<file path="config.mk">
export PLATFORM = ihp-sg13g2
export DESIGN_NAME = lzc_rr_arbiter
export DESIGN_NICKNAME = d
export VERILOG_FILES = /design/src/rtl/lzc_rr_arbiter.sv
export SDC_FILE = /design/constraint.sdc
export NUM_CORES = 1
export LEC_CHECK = 0
export BUFFER_PORTS_ARGS = -buffer_cell sg13g2_buf_2
export CORE_MARGIN = 20
export CORE_UTILIZATION = 35
export DETAILED_ROUTE_END_ITERATION = 7
export PLACE_DENSITY_LB_ADDON = 0.2
export SYNTH_ARGS = -nofsm -noshare
export SYNTH_HDL_FRONTEND = slang
export SYNTH_SLANG_ARGS = --single-unit
</file>
<file path="constraint.sdc">
create_clock -name clk_i -period 1.47 [get_ports clk_i]
set_clock_uncertainty 0.05 [all_clocks]
set_input_delay 0.0735 -clock clk_i [delete_from_list [all_inputs] [get_ports clk_i]]
set_output_delay 0.0735 -clock clk_i [all_outputs]
set_load 0.01 [all_outputs]
</file>
<file path="src/rtl/lzc_rr_arbiter.sv">
// Round-robin arbiter. The winner is the trailing-zero count of the requests above the last grant.
// The winning payload is captured into a single valid/ready output register.
// Defining LZC_RR_ARBITER_STATS_EN adds a saturating transfer counter on gnt_cnt_o.
module lzc_rr_arbiter #(
  parameter int NUM_REQ    = 4,
  parameter int DATA_WIDTH = 8,
  localparam int IDX_W     = $clog2(NUM_REQ)
) (
  input  logic                          clk_i,
  input  logic                          rst_i,
  input  logic [NUM_REQ-1:0]            req_i,
  input  logic [NUM_REQ*DATA_WIDTH-1:0] data_i,
  output logic [NUM_REQ-1:0]            gnt_o,
  output logic                          valid_o,
  input  logic                          ready_i,
  output logic [DATA_WIDTH-1:0]         data_o,
  output logic [IDX_W-1:0]              idx_o
`ifdef LZC_RR_ARBITER_STATS_EN
  ,
  output logic [15:0]                   gnt_cnt_o
`endif
);

  // Handshake: the input side sees gnt_o as its ready, and a transfer is req_i[i] & gnt_o[i].
  // The output side moves a payload when valid_o & ready_i. The output register reloads
  // in the same cycle it drains, so back-to-back transfers run with no bubble.

  logic [IDX_W-1:0]      ptr_q, ptr_d;
  logic                  valid_q, valid_d;
  logic [DATA_WIDTH-1:0] data_q, data_d;
  logic [IDX_W-1:0]      idx_q, idx_d;

  logic [NUM_REQ-1:0]    masked_req;
  logic [IDX_W-1:0]      winner;
  logic [DATA_WIDTH-1:0] win_data;
  logic                  load;

  function automatic logic [IDX_W-1:0] tzc(input logic [NUM_REQ-1:0] v);
    tzc = '0;
    for (int i = NUM_REQ - 1; i >= 0; i--) begin
      if (v[i]) tzc = IDX_W'(i);
    end
  endfunction

  always_comb begin
    masked_req = '0;
    for (int i = 0; i < NUM_REQ; i++) begin
      masked_req[i] = req_i[i] && (i > int'(ptr_q));
    end
    winner = (|masked_req) ? tzc(masked_req) : tzc(req_i);

    win_data = '0;
    for (int i = 0; i < NUM_REQ; i++) begin
      if (IDX_W'(i) == winner) win_data = data_i[i*DATA_WIDTH +: DATA_WIDTH];
    end

    // Reset suppresses grants so nothing is consumed while the state is being cleared.
    load = (|req_i) && (!valid_q || ready_i) && !rst_i;

    gnt_o         = '0;
    gnt_o[winner] = load;
  end

  always_comb begin
    ptr_d   = ptr_q;
    valid_d = valid_q;
    data_d  = data_q;
    idx_d   = idx_q;
    if (load) begin
      ptr_d   = winner;
      valid_d = 1'b1;
      data_d  = win_data;
      idx_d   = winner;
    end else if (ready_i) begin
      valid_d = 1'b0;
    end
  end

  always_ff @(posedge clk_i) begin
    if (rst_i) begin
      ptr_q   <= IDX_W'(NUM_REQ - 1);
      valid_q <= 1'b0;
      data_q  <= '0;
      idx_q   <= '0;
    end else begin
      ptr_q   <= ptr_d;
      valid_q <= valid_d;
      data_q  <= data_d;
      idx_q   <= idx_d;
    end
  end

  assign valid_o = valid_q;
  assign data_o  = data_q;
  assign idx_o   = idx_q;

`ifdef LZC_RR_ARBITER_STATS_EN
  logic [15:0] gnt_cnt_q, gnt_cnt_d;

  always_comb begin
    gnt_cnt_d = gnt_cnt_q;
    if (load && (gnt_cnt_q != 16'hFFFF)) gnt_cnt_d = gnt_cnt_q + 16'd1;
  end

  always_ff @(posedge clk_i) begin
    if (rst_i) gnt_cnt_q <= '0;
    else       gnt_cnt_q <= gnt_cnt_d;
  end

  assign gnt_cnt_o = gnt_cnt_q;
`endif

endmodule
</file>
==> impl_metrics.prom, run 1 <==
# TYPE chip_impl_metric gauge
chip_impl_info{name="status",value="completed"} 1
chip_impl_info{name="ys_top_cells_by_area",value="sg13g2_dfrbpq_1 (34%), sg13g2_nand3_1 (8.7%), sg13g2_a221oi_1 (7.7%), sg13g2_mux2_1 (7.7%), sg13g2_nand2b_1 (5.8%)"} 1
chip_impl_metric{name="synth_compound_gate_area_share",unit="%"} 19.83
chip_impl_metric{name="cp.arrival",unit="ns"} 1.25
chip_impl_metric{name="layout.cells.non_filler",unit=""} 195
chip_impl_metric{name="global_route.overflow_total",unit=""} 0
chip_impl_metric{name="placementRows",unit=""} 18
chip_impl_metric{name="holdBufCountCts",unit=""} 0
chip_impl_metric{name="clock_path_buffers",unit=""} 2
chip_impl_metric{name="power.share.switching",unit="%"} 24.39
chip_impl_metric{name="fin_nets",unit=""} 235
chip_impl_metric{name="post_synth_and_or_nand_nor_area_fraction",unit="%"} 26.92
chip_impl_info{name="clock_tree.root_cell",value="sg13g2_buf_4"} 1
chip_impl_metric{name="mappedNetlistArea",unit="um^2"} 1874
chip_impl_metric{name="detail_route.drc_violations",unit=""} 0
chip_impl_info{name="layout.cells.most_common",value="sg13g2_buf_2"} 1
chip_impl_info{name="rsz0062_at_grt",value="false"} 1
chip_impl_metric{name="multi_input_area",unit="um^2"} 1022
chip_impl_metric{name="min_period_over_period",unit="%"} 93.68
chip_impl_metric{name="vias_per_cell",unit=""} 5.600
chip_impl_metric{name="grt_first_pass_wirelength",unit="um"} 7452
chip_impl_metric{name="drt-initial-drc-count",unit=""} 50
chip_impl_metric{name="timing.setup.tns",unit="ns"} 0
chip_impl_info{name="setup.worst_path.end_class",value="output pin"} 1
chip_impl_metric{name="seq_power_share",unit="%"} 55.0
chip_impl_metric{name="tightest_slew",unit="ns"} 0.3248
chip_impl_metric{name="layout-area-overhead-vs-synth",unit="%"} 29.82
chip_impl_metric{name="max_clock_freq",unit="GHz"} 0.7262
chip_impl_metric{name="grt_max_degree",unit=""} 9
chip_impl_metric{name="post_route_cells_drive_above_1_share",unit="%"} 33.85
chip_impl_metric{name="synth_area_per_cell",unit="um^2"} 15.24
chip_impl_metric{name="cts.reportedPaths.clkPinSlew",unit="ns"} 0.05
chip_impl_metric{name="tapcell_count",unit=""} 0
chip_impl_metric{name="die-height",unit="um"} 113.2
chip_impl_metric{name="effective_utilization_at_floorplan",unit="%"} 37.76
chip_impl_info{name="path_class_of_the_lowest_slack_min_delay_path",value="in -> reg"} 1
chip_impl_metric{name="vdd_drop_max",unit="V"} 0.005796
chip_impl_metric{name="maxSlewViolCount",unit=""} 0
chip_impl_metric{name="detailedRoute.firstPassIterationCount",unit=""} 4
chip_impl_metric{name="portBuffers",unit=""} 53
chip_impl_metric{name="wire_per_inst",unit="um"} 25.62
chip_impl_metric{name="grt.total_usage",unit="%"} 5.299
chip_impl_info{name="ys_dominant_reg_cell",value="sg13g2_dfrbpq_1"} 1
chip_impl_info{name="path_class",value="reg -> out"} 1
chip_impl_metric{name="power.share.clock",unit="%"} 15.5
chip_impl_metric{name="core",unit="um^2"} 4964
chip_impl_metric{name="ant_diodes",unit=""} 0
chip_impl_metric{name="worstPathRequired",unit="ns"} 1.35
chip_impl_metric{name="setup_viol",unit=""} 0
chip_impl_metric{name="fillers",unit=""} 327
chip_impl_metric{name="drt-total-wl",unit="um"} 4995
chip_impl_info{name="layout_common_cells",value="sg13g2_buf_2 (57), sg13g2_nand3_1 (18), sg13g2_dfrbpq_1 (13), sg13g2_tiehi (13), sg13g2_nand2b_1 (12)"} 1
chip_impl_info{name="crit_path_start_kind",value="flip-flop"} 1
chip_impl_metric{name="powerDensity",unit="nW/um^2"} 409.9
chip_impl_metric{name="grt_pass1_vias",unit=""} 1111
chip_impl_metric{name="mux_share_of_post_synthesis_cell_area",unit="%"} 7.746
chip_impl_metric{name="place.detailed.hpwl",unit="um"} 4193
chip_impl_metric{name="drt.antenna.violating_nets",unit=""} 0
chip_impl_metric{name="postLayoutCoreUtil",unit="%"} 49.01
chip_impl_metric{name="fanout_violations",unit=""} 0
chip_impl_metric{name="numPlacedInstances",unit=""} 191
chip_impl_metric{name="synth-warning-count",unit=""} 1
chip_impl_metric{name="yosysSeqAreaShare",unit="%"} 33.99
chip_impl_metric{name="cp_max_fo",unit=""} 7
chip_impl_metric{name="library_cells_used_by_synthesis",unit=""} 28
chip_impl_metric{name="clock_latency_reported_for_the_late_side_of_the_worst_skew_pair",unit="ns"} 0.17
chip_impl_metric{name="gp_congestion",unit=""} 0.5039
chip_impl_info{name="netlist.top_cell.by_area",value="sg13g2_dfrbpq_1"} 1
chip_impl_metric{name="cts-buffers-inserted",unit=""} 3
chip_impl_metric{name="die_width",unit="um"} 113.2
chip_impl_info{name="main_combinational_cell_family_by_area_after_synthesis",value="simple AND/OR/NAND/NOR gates"} 1
chip_impl_metric{name="htree_num_levels",unit=""} 1
chip_impl_metric{name="via_count",unit=""} 1092
chip_impl_metric{name="tritoncts_num_sinks",unit=""} 13
chip_impl_metric{name="net_switching_power",unit="mW"} 0.2432
chip_impl_metric{name="dieArea",unit="um^2"} 12810
chip_impl_metric{name="finalCriticalPeriod",unit="ns"} 1.377
chip_impl_metric{name="ys_seq_elements",unit=""} 13
chip_impl_metric{name="synth.top_cell.area_share",unit="%"} 33.99
chip_impl_metric{name="hold_viol_final",unit=""} 0
chip_impl_metric{name="slew-limit-headroom",unit="%"} 87.05
chip_impl_metric{name="final-seq-area",unit="um^2"} 636.9
chip_impl_metric{name="internal_power",unit="mW"} 0.7538
chip_impl_metric{name="max_cap_viol_count",unit=""} 0
chip_impl_info{name="tritoncts_clock_tree",value="built"} 1
chip_impl_metric{name="yosys.area_share.xor_xnor",unit="%"} 0
chip_impl_metric{name="antenna_found_initial",unit=""} 0
chip_impl_metric{name="number_of_top_level_pins",unit=""} 54
chip_impl_metric{name="netlist_instances",unit=""} 123
chip_impl_metric{name="power.static_leakage",unit="nW"} 165.8
chip_impl_metric{name="p_comb_share",unit="%"} 29.5
metal layers:
metal | routed length (um) | GRT usage [%] | vias up
Metal1 | - | - | 593
Metal2 | 2852 | 13.95 | 487
Metal3 | 2096 | 8.014 | 12
Metal4 | 46 | 0 | 0
Metal5 | 0 | 0 | -
logic make-up after synthesis:
group,after synthesis
simple gates,54
mux,8
buf+inv,16
other cells,1
compound gates,31
flops,13
registers in the layout, summed over array words and instances, names as in the netlist:
register and flops:
data_o 8, idx_o 2, ptr_q 2, valid_o 1
repair_timing:
item | in CTS | in global routing
resized for setup | 0 | 4
setup buffers | 0 | 0
endpoints found under the setup margin | 0 | 8
stage by stage:
step,setup slack (ns),total power [mW],hold WS [ns],cell area [um^2]
final,0.09289,0.9972,0.08498,2433
after global routing,0.007057,1.050,0.08839,2433
after CTS,0.02608,1.002,0.08312,2426
after detailed placement,0.07685,0.8459,0.2495,2377
after global placement,0.1745,0.8367,0.2437,2377
after floorplan,0.4015,0.7556,0.1672,1961
path summary, 6_finish.rpt:
check / start / end / slack, ns / cells past startpoint
setup / recovery: ptr_q[1] / gnt_o[0] / 0.09 / 7
hold / removal: data_i[3] / data_o[3] / 0.08 / 3
setup reg to reg: ptr_q[1] / data_o[5] / 0.17 / 7
hold reg to reg: idx_o[0] / idx_o[0] / 0.27 / 2
cell type report:
type                            count  share of cell area (%)
Inverter                            6                   1.342
Clock buffer                        3                   1.790
Sequential cell                    13                   26.17
Multi-Input combinational cell     93                   41.98
Tie cell                           13                   3.878
Clock inverter                      1                  0.2237
Timing Repair Buffer               66                   24.61
cells in the mapped netlist (3+ instances only):
master           number
sg13g2_nand3_1       18
sg13g2_dfrbpq_1      13
sg13g2_nand2b_1      12
sg13g2_a221oi_1      10
sg13g2_a22oi_1       10
sg13g2_mux2_1         8
sg13g2_inv_1          6
sg13g2_nor2_1         5
sg13g2_o21ai_1        4
sg13g2_a21oi_1        3
sg13g2_and2_1         3
sg13g2_buf_1          3
sg13g2_buf_8          3
sg13g2_nand2_1        3
sg13g2_nor2b_1        3
sg13g2_nor3_1         3
worst max-delay path, stage by stage (launching register included):
cell and delay, ns:
sg13g2_dfrbpq_1 0.25, sg13g2_buf_2 0.14, sg13g2_nor2b_1 0.11, sg13g2_a22oi_1 0.07, sg13g2_o21ai_1 0.14, sg13g2_buf_2 0.18
sg13g2_and2_1 0.10, sg13g2_buf_2 0.08
power by group through the flow:
| stage | combinational, mW | sequential (mW) | clock, mW |
|---|---|---|---|
| final | 0.294 | 0.548 | 0.155 |
| after global routing | 0.323 | 0.551 | 0.175 |
| after CTS | 0.292 | 0.548 | 0.161 |
| after detailed placement | 0.292 | 0.554 | 0 |
| after global placement | 0.284 | 0.553 | 0 |
| after floorplan | 0.198 | 0.558 | 0 |
No activity file was read; power rests on OpenSTA's default activity.
==> inputs of run 2 (changes only) <==
Settings changed: CELL_PAD_IN_SITES_DETAIL_PLACEMENT set to 1, CELL_PAD_IN_SITES_GLOBAL_PLACEMENT set to 2, CORE_MARGIN 20 to 17, CORE_UTILIZATION 35 to 29.
==> run 2 against run 1 <==
  * Count of clock-buffer cells in the layout unchanged
  * Worst hold slack got worse by 0.00063 ns
  * Maximum frequency increased by 1.8%
  * Final area increased by 0.45%
  * Final cell count increased by 2.1%
  * Core utilization decreased by 8.4 points
  * Non-clock buffer count increased by 4
  * Combinational power about the same
  * Clock power increased by 5%
  * Setup slack improved by 0.025 ns
  * Sequential power about the same
  * Critical path type unchanged
  * Highest routed layer is now Metal5
==> impl_metrics.prom, run 2 (synthesis gave the netlist of run 1 again) <==
# TYPE chip_impl_metric gauge
chip_impl_metric{name="wire_per_inst",unit="um"} 25.90
chip_impl_metric{name="tightest_slew",unit="ns"} 0.2860
chip_impl_metric{name="largest_register_ff_count",unit=""} 8
chip_impl_info{name="layout_common_cells",value="sg13g2_buf_2 (56), sg13g2_nand3_1 (18), sg13g2_buf_1 (14), sg13g2_dfrbpq_1 (13), sg13g2_tiehi (13)"} 1
chip_impl_metric{name="clock_latency_reported_for_the_late_side_of_the_worst_skew_pair",unit="ns"} 0.17
chip_impl_info{name="clock_tree.root_cell",value="sg13g2_buf_4"} 1
chip_impl_metric{name="cp_max_fo",unit=""} 7
chip_impl_metric{name="post_layout_worst_setup_margin",unit="ns"} 0.1177
chip_impl_metric{name="cp.arrival",unit="ns"} 1.23
chip_impl_metric{name="max_clock_freq",unit="GHz"} 0.7395
chip_impl_metric{name="htree_num_levels",unit=""} 1
chip_impl_metric{name="tritoncts_num_sinks",unit=""} 13
chip_impl_info{name="layout.cells.most_common",value="sg13g2_buf_2"} 1
chip_impl_metric{name="hold_viol_final",unit=""} 0
chip_impl_metric{name="via_count",unit=""} 1109
chip_impl_metric{name="fanout_violations",unit=""} 0
chip_impl_metric{name="layout-area-overhead-vs-synth",unit="%"} 30.40
chip_impl_metric{name="number_of_top_level_pins",unit=""} 54
chip_impl_info{name="worstPathCellList",value="buf_1 > nand3b_1 > nand3_1 > buf_1 > nand3_1 > nor2_1 > buf_2"} 1
chip_impl_metric{name="post_route_cells_drive_above_1_share",unit="%"} 32.16
chip_impl_metric{name="worstPathRequired",unit="ns"} 1.35
chip_impl_metric{name="fillers",unit=""} 465
chip_impl_metric{name="finalCriticalPeriod",unit="ns"} 1.352
chip_impl_metric{name="max_cap_viol_count",unit=""} 0
chip_impl_metric{name="detailedRoute.firstPassIterationCount",unit=""} 4
chip_impl_metric{name="die_width",unit="um"} 114.4
chip_impl_metric{name="cts.reportedPaths.clkPinSlew",unit="ns"} 0.05
chip_impl_metric{name="vdd_drop_max",unit="V"} 0.002263
chip_impl_info{name="path_class_of_the_lowest_slack_min_delay_path",value="in -> reg"} 1
chip_impl_metric{name="maxSlewViolCount",unit=""} 0
chip_impl_metric{name="vias_per_cell",unit=""} 5.573
chip_impl_metric{name="min_period_over_period",unit="%"} 91.99
chip_impl_metric{name="tapcell_count",unit=""} 0
chip_impl_metric{name="postLayoutCoreUtil",unit="%"} 40.57
chip_impl_metric{name="drt.antenna.violating_nets",unit=""} 0
chip_impl_metric{name="portBuffers",unit=""} 53
chip_impl_metric{name="grt.total_usage",unit="%"} 5.429
chip_impl_metric{name="dieArea",unit="um^2"} 13090
chip_impl_metric{name="routedLengthmetal2",unit="um"} 2624
chip_impl_metric{name="placed_area",unit="um^2"} 2382
chip_impl_metric{name="antenna_found_initial",unit=""} 0
chip_impl_metric{name="powerDensity",unit="nW/um^2"} 410.1
chip_impl_metric{name="place.detailed.hpwl",unit="um"} 4439
chip_impl_metric{name="gp_congestion",unit=""} 0.5398
chip_impl_metric{name="grt_pass1_vias",unit=""} 1250
chip_impl_info{name="setup.worst_path.end_class",value="output pin"} 1
chip_impl_info{name="status",value="completed"} 1
chip_impl_metric{name="drt-initial-drc-count",unit=""} 79
chip_impl_metric{name="global_route.overflow_total",unit=""} 0
chip_impl_metric{name="grt_max_degree",unit=""} 9
chip_impl_metric{name="core",unit="um^2"} 6024
chip_impl_metric{name="placementRows",unit=""} 20
chip_impl_metric{name="fin_nets",unit=""} 239
chip_impl_metric{name="effective_utilization_at_floorplan",unit="%"} 31.11
chip_impl_metric{name="detailroute.wirelength.metal3",unit="um"} 2486
chip_impl_metric{name="drt-total-wl",unit="um"} 5154
chip_impl_metric{name="ant_diodes",unit=""} 0
chip_impl_metric{name="ff2ff_setup_slack",unit="ns"} 0.14
chip_impl_metric{name="cts-buffers-inserted",unit=""} 3
chip_impl_metric{name="clock_path_buffers",unit=""} 2
chip_impl_metric{name="timing.setup.tns",unit="ns"} 0
chip_impl_metric{name="setup_viol",unit=""} 0
chip_impl_metric{name="die-height",unit="um"} 114.4
chip_impl_metric{name="slew-limit-headroom",unit="%"} 88.59
chip_impl_metric{name="detail_route.drc_violations",unit=""} 0
chip_impl_metric{name="grt_first_pass_wirelength",unit="um"} 7855
chip_impl_metric{name="power.static_leakage",unit="nW"} 216.3
chip_impl_info{name="crit_path_start_kind",value="flip-flop"} 1
chip_impl_metric{name="post_route_standard_cell_area_excluding_fillers",unit="um^2"} 2444
chip_impl_info{name="path_class",value="reg -> out"} 1
chip_impl_info{name="timing.critical_path.slowest_stage_cell",value="sg13g2_dfrbpq_1"} 1
chip_impl_metric{name="dp_worst_setup_slack",unit="ns"} 0.1049
chip_impl_info{name="tritoncts_clock_tree",value="built"} 1
chip_impl_metric{name="route.metal4.wl",unit="um"} 38
chip_impl_metric{name="cpPeakStageDelay",unit="ns"} 0.25
==> run 2: final timing paths <==
kind                                 from        end  depth (start not counted)
worst min register to register   idx_o[1]   idx_o[1]                          2
worst max-delay path             ptr_q[1]   gnt_o[2]                          7
worst max register to register   ptr_q[1]  data_o[2]                          8
worst min-delay path            data_i[9]  data_o[1]                          3
==> run 2: cell type report <==
type / count / area [um^2] / share of cell area [%]
clock buffers: 3 / 43.55 / 1.782
clock inverters: 1 / 5.443 / 0.2227
inverters: 6 / 32.66 / 1.336
multi-input cells: 93 / 1022 / 41.80
flip-flops and latches: 13 / 636.9 / 26.06
tie cells: 13 / 94.35 / 3.860
repair buffers: 70 / 609.6 / 24.94
==> run 2: power breakdown <==
group	switching (mW)	internal [mW]
Clock	0.0842	0.0776
Sequential	0.0196	0.528
Combinational	0.145	0.148
Total	0.249	0.753
==> run 2: critical path, delay by kind of cell, from the launching register on <==
| kind | cells | cell delay [ns] |
|---|---|---|
| flip-flops | 1 | 0.25 |
| AND/OR/NAND/NOR | 4 | 0.40 |
| buffers and inverters | 3 | 0.41 |
==> run 2: per-layer routing <==
layer	track usage [%]	vias up	share of wire [%]
Metal3	9.430	10	48
Metal4	0	2	0.74
Metal2	12.63	494	51
Metal5	0	-	0.078
Metal1	-	603	-
==> run 2: repair_timing <==
item | CTS | global route
hold buffers | 0 | 0
endpoints found under the setup margin | 0 | 7
gates resized for setup | 0 | 3
setup buffers | 0 | 1
==> run 2: stage by stage <==
step	hold WS [ns]	power, mW	instances
floorplan	0.1672	0.7556	135
global route	0.09366	1.062	199
detailed placement	0.2425	0.8483	194
finish	0.08435	1.002	199
global placement	0.2381	0.8423	194
CTS	0.07924	1.013	198
==> inputs of run 3 (changes only) <==
Settings changed: ABC_AREA set to 1, CORE_UTILIZATION 29 to 26.
==> run 3 against run 2 <==
  * Count of clock-buffer cells in the layout is the same
  * Worst hold slack lost 0.066 ns
  * Clock power shrank 3%
  * Final cell count grew 11%
  * Non-clock buffer count shrank 2
  * Total power grew 1.7%
  * First-iteration DRC count shrank 52%
  * Critical path type unchanged
  * Critical endpoint unchanged
  * Largest cell class unchanged
==> impl_metrics.prom, run 3 <==
# TYPE chip_impl_metric gauge
chip_impl_info{name="status",value="completed"} 1
chip_impl_metric{name="gp_congestion",unit=""} 0.5395
chip_impl_metric{name="drt-total-wl",unit="um"} 5566
chip_impl_metric{name="place.detailed.hpwl",unit="um"} 4794
chip_impl_metric{name="grt.total_usage",unit="%"} 5.640
chip_impl_metric{name="vdd_drop_max",unit="V"} 0.001449
chip_impl_metric{name="seq_power_share",unit="%"} 53.5
chip_impl_metric{name="hold_viol_final",unit=""} 0
chip_impl_info{name="path_class",value="reg -> out"} 1
chip_impl_metric{name="drt.antenna.violating_nets",unit=""} 0
chip_impl_info{name="layout.cells.most_common",value="sg13g2_buf_2"} 1
chip_impl_metric{name="core",unit="um^2"} 6516
chip_impl_metric{name="synth.top_cell.area_share",unit="%"} 36.00
chip_impl_metric{name="grt_first_pass_wirelength",unit="um"} 8431
chip_impl_metric{name="yosysSeqAreaShare",unit="%"} 36.00
chip_impl_metric{name="routedLengthmetal2",unit="um"} 3146
chip_impl_metric{name="post_route_cells_drive_above_1_share",unit="%"} 31.22
chip_impl_info{name="ys_dominant_reg_cell",value="sg13g2_dfrbpq_1"} 1
chip_impl_metric{name="dieArea",unit="um^2"} 13570
chip_impl_metric{name="largest_register_ff_count",unit=""} 8
chip_impl_metric{name="tapcell_count",unit=""} 0
chip_impl_metric{name="clock_latency_reported_for_the_late_side_of_the_worst_skew_pair",unit="ns"} 0.18
chip_impl_metric{name="tightest_slew",unit="ns"} 0.2573
chip_impl_metric{name="timing.setup.tns",unit="ns"} 0
chip_impl_metric{name="cts.reportedPaths.clkPinSlew",unit="ns"} 0.05
chip_impl_info{name="netlist.top_cell.by_area",value="sg13g2_dfrbpq_1"} 1
chip_impl_info{name="synth_common_cells",value="sg13g2_nand3_1 (32), sg13g2_nand2_1 (19), sg13g2_inv_1 (15)"} 1
chip_impl_metric{name="effective_utilization_at_floorplan",unit="%"} 27.15
chip_impl_metric{name="clock_path_buffers",unit=""} 2
chip_impl_info{name="crit_path_start_kind",value="flip-flop"} 1
chip_impl_metric{name="numPlacedInstances",unit=""} 214
chip_impl_info{name="setup.worst_path.end_class",value="output pin"} 1
chip_impl_metric{name="postLayoutCoreUtil",unit="%"} 37.20
chip_impl_metric{name="placementRows",unit=""} 21
chip_impl_metric{name="mappedNetlistArea",unit="um^2"} 1769
chip_impl_metric{name="tritoncts_num_sinks",unit=""} 13
chip_impl_metric{name="fanout_violations",unit=""} 0
chip_impl_info{name="ys_top_cells_by_area",value="sg13g2_dfrbpq_1 (36%), sg13g2_nand3_1 (16%), sg13g2_nand2_1 (7.8%), sg13g2_nor2_1 (5.7%), sg13g2_nor2b_1 (5.1%)"} 1
chip_impl_metric{name="drt-initial-drc-count",unit=""} 38
chip_impl_info{name="post-synth-top-count-cell",value="sg13g2_nand3_1"} 1
chip_impl_metric{name="internal_power",unit="mW"} 0.7420
chip_impl_metric{name="portBuffers",unit=""} 53
chip_impl_metric{name="maxSlewViolCount",unit=""} 0
chip_impl_metric{name="p_comb_share",unit="%"} 31.1
chip_impl_metric{name="fin_nets",unit=""} 261
chip_impl_metric{name="net_switching_power",unit="mW"} 0.2765
chip_impl_metric{name="ys_seq_elements",unit=""} 13
chip_impl_metric{name="netlist_instances",unit=""} 144
chip_impl_metric{name="power.share.clock",unit="%"} 15.4
chip_impl_metric{name="number_of_buffer_and_inverter_instances_along_the_worst_setup_path",unit=""} 3
chip_impl_metric{name="post_layout_worst_setup_margin",unit="ns"} 0.1192
chip_impl_metric{name="die-height",unit="um"} 116.5
chip_impl_metric{name="power.share.switching",unit="%"} 27.14
chip_impl_metric{name="grt_pass1_vias",unit=""} 1262
chip_impl_metric{name="dp_worst_setup_slack",unit="ns"} 0.1960
chip_impl_info{name="layout_common_cells",value="sg13g2_buf_2 (57), sg13g2_nand3_1 (32), sg13g2_nand2_1 (18), sg13g2_inv_1 (16), sg13g2_nor2_1 (14)"} 1
chip_impl_metric{name="die_width",unit="um"} 116.5
chip_impl_metric{name="htree_num_levels",unit=""} 1
chip_impl_metric{name="vias_per_cell",unit=""} 5.167
chip_impl_metric{name="p_total",unit="mW"} 1.019
chip_impl_metric{name="cpPeakStageDelay",unit="ns"} 0.20
chip_impl_metric{name="layout.cells.non_filler",unit=""} 221
chip_impl_metric{name="min_period_over_period",unit="%"} 91.89
chip_impl_metric{name="max_cap_viol_count",unit=""} 0
chip_impl_metric{name="timing.hold.ws",unit="ns"} 0.01786
chip_impl_info{name="path_class_of_the_lowest_slack_min_delay_path",value="in -> reg"} 1
chip_impl_metric{name="cp.arrival",unit="ns"} 1.23
chip_impl_metric{name="worstPathRequired",unit="ns"} 1.35
chip_impl_metric{name="post_route_standard_cell_area_excluding_fillers",unit="um^2"} 2424
chip_impl_metric{name="ant_diodes",unit=""} 0
chip_impl_info{name="tritoncts_clock_tree",value="built"} 1
chip_impl_info{name="cpLargestDelayFamily",value="simple AND/OR/NAND/NOR gates"} 1
chip_impl_metric{name="finalCriticalPeriod",unit="ns"} 1.351
chip_impl_metric{name="detail_route.drc_violations",unit=""} 0
chip_impl_metric{name="via_count",unit=""} 1142
chip_impl_metric{name="route.metal4.wl",unit="um"} 64
chip_impl_metric{name="antenna_found_initial",unit=""} 0
chip_impl_metric{name="placed_area",unit="um^2"} 2346
chip_impl_metric{name="global_route.overflow_total",unit=""} 0
chip_impl_info{name="clock_tree.root_cell",value="sg13g2_buf_4"} 1
chip_impl_metric{name="setup_viol",unit=""} 0
chip_impl_metric{name="synth-warning-count",unit=""} 1
chip_impl_metric{name="power.static_leakage",unit="nW"} 242.4
chip_impl_metric{name="detailedRoute.firstPassIterationCount",unit=""} 4
chip_impl_info{name="timing.critical_path.slowest_stage_cell",value="sg13g2_dfrbpq_1"} 1
chip_impl_metric{name="detailroute.wirelength.metal3",unit="um"} 2354
chip_impl_metric{name="cp_max_fo",unit=""} 7
chip_impl_metric{name="synth_area_per_cell",unit="um^2"} 12.29
chip_impl_metric{name="library_cells_used_by_synthesis",unit=""} 20
chip_impl_metric{name="powerDensity",unit="nW/um^2"} 420.3
chip_impl_metric{name="slew-limit-headroom",unit="%"} 89.74
chip_impl_metric{name="cts-buffers-inserted",unit=""} 3
chip_impl_metric{name="grt_max_degree",unit=""} 9
chip_impl_info{name="worstPathCellList",value="inv_1 > nand2_2 > nand2_2 > nor2_2 > nor2b_2 > buf_2 > nand2_1 > nor2_1 > buf_2"} 1
chip_impl_metric{name="wire_per_inst",unit="um"} 25.19
chip_impl_metric{name="layout-area-overhead-vs-synth",unit="%"} 37.03
chip_impl_metric{name="max_clock_freq",unit="GHz"} 0.7403
chip_impl_metric{name="number_of_top_level_pins",unit=""} 54
## run 3: cell types whose count changed in the layout (fill, tap and decap cells not counted), sizes merged, moves of 10 or more
cell | before | now
nand3 | 18 | 32
nor2 | 5 | 15
a22oi | 10 | 0
inv | 7 | 17
a221oi | 10 | 0
nand2 | 4 | 24
nand2b | 12 | 0
## run 3: kinds of logic after synthesis
kind of cell / after synthesis / share of synthesized area (%)
simple gates: 93 / 46.15
buf+inv: 23 / 10.26
compound gates: 14 / 7.179
flops: 13 / 36.00
other cells: 1 / 0.4103
## run 3: repair_timing
| item | 4_1_cts | 5_1_grt |
|---|---|---|
| setup buffers | 0 | 3 |
| gates resized for setup | 0 | 3 |
| endpoints found under the setup margin | 0 | 3 |
| endpoints found under the hold margin | 0 | 0 |
| hold buffers | 0 | 0 |
## run 3: layout make-up
cell class / count / area (um^2)
Clock inverter: 1 / 5.443
Sequential cell: 13 / 636.9
Multi-Input combinational cell: 107 / 947.1
Fill cell: 527 / 4091
Timing Repair Buffer: 68 / 596.9
Tie cell: 13 / 94.35
Clock buffer: 3 / 43.55
Inverter: 16 / 99.79
## run 3: power groups by stage
stage	logic [mW]	clock network, mW	registers (mW)
floorplan	0.181	0	0.558
global placement	0.302	0	0.551
detailed placement	0.311	0	0.552
CTS	0.312	0.166	0.546
global route	0.356	0.180	0.549
finish	0.316	0.157	0.545
## run 3: worst paths after layout
check                           startpoint        end  slack (ns)  depth (start not counted)
worst max-delay path              ptr_q[1]   gnt_o[2]        0.12                          9
worst min-delay path                 rst_i    valid_o        0.02                          2
worst max register to register    ptr_q[1]  data_o[0]        0.20                         12
worst min register to register    idx_o[1]   idx_o[1]        0.26                          2
## run 3: worst reg2reg max path: cells and delay by family (launching register included)
family                 cells  stage delay (ns)
AND/OR/NAND/NOR            8             0.55
buffers and inverters      4             0.36
flip-flops                 1             0.20
## run 3: layer usage
metal	vias to the layer above	part of all wire, %	GRT usage (%)
Metal5	-	0	0
Metal4	0	1.1	0.1398
Metal3	13	42	8.601
Metal2	500	57	14.64
Metal1	629	-	-
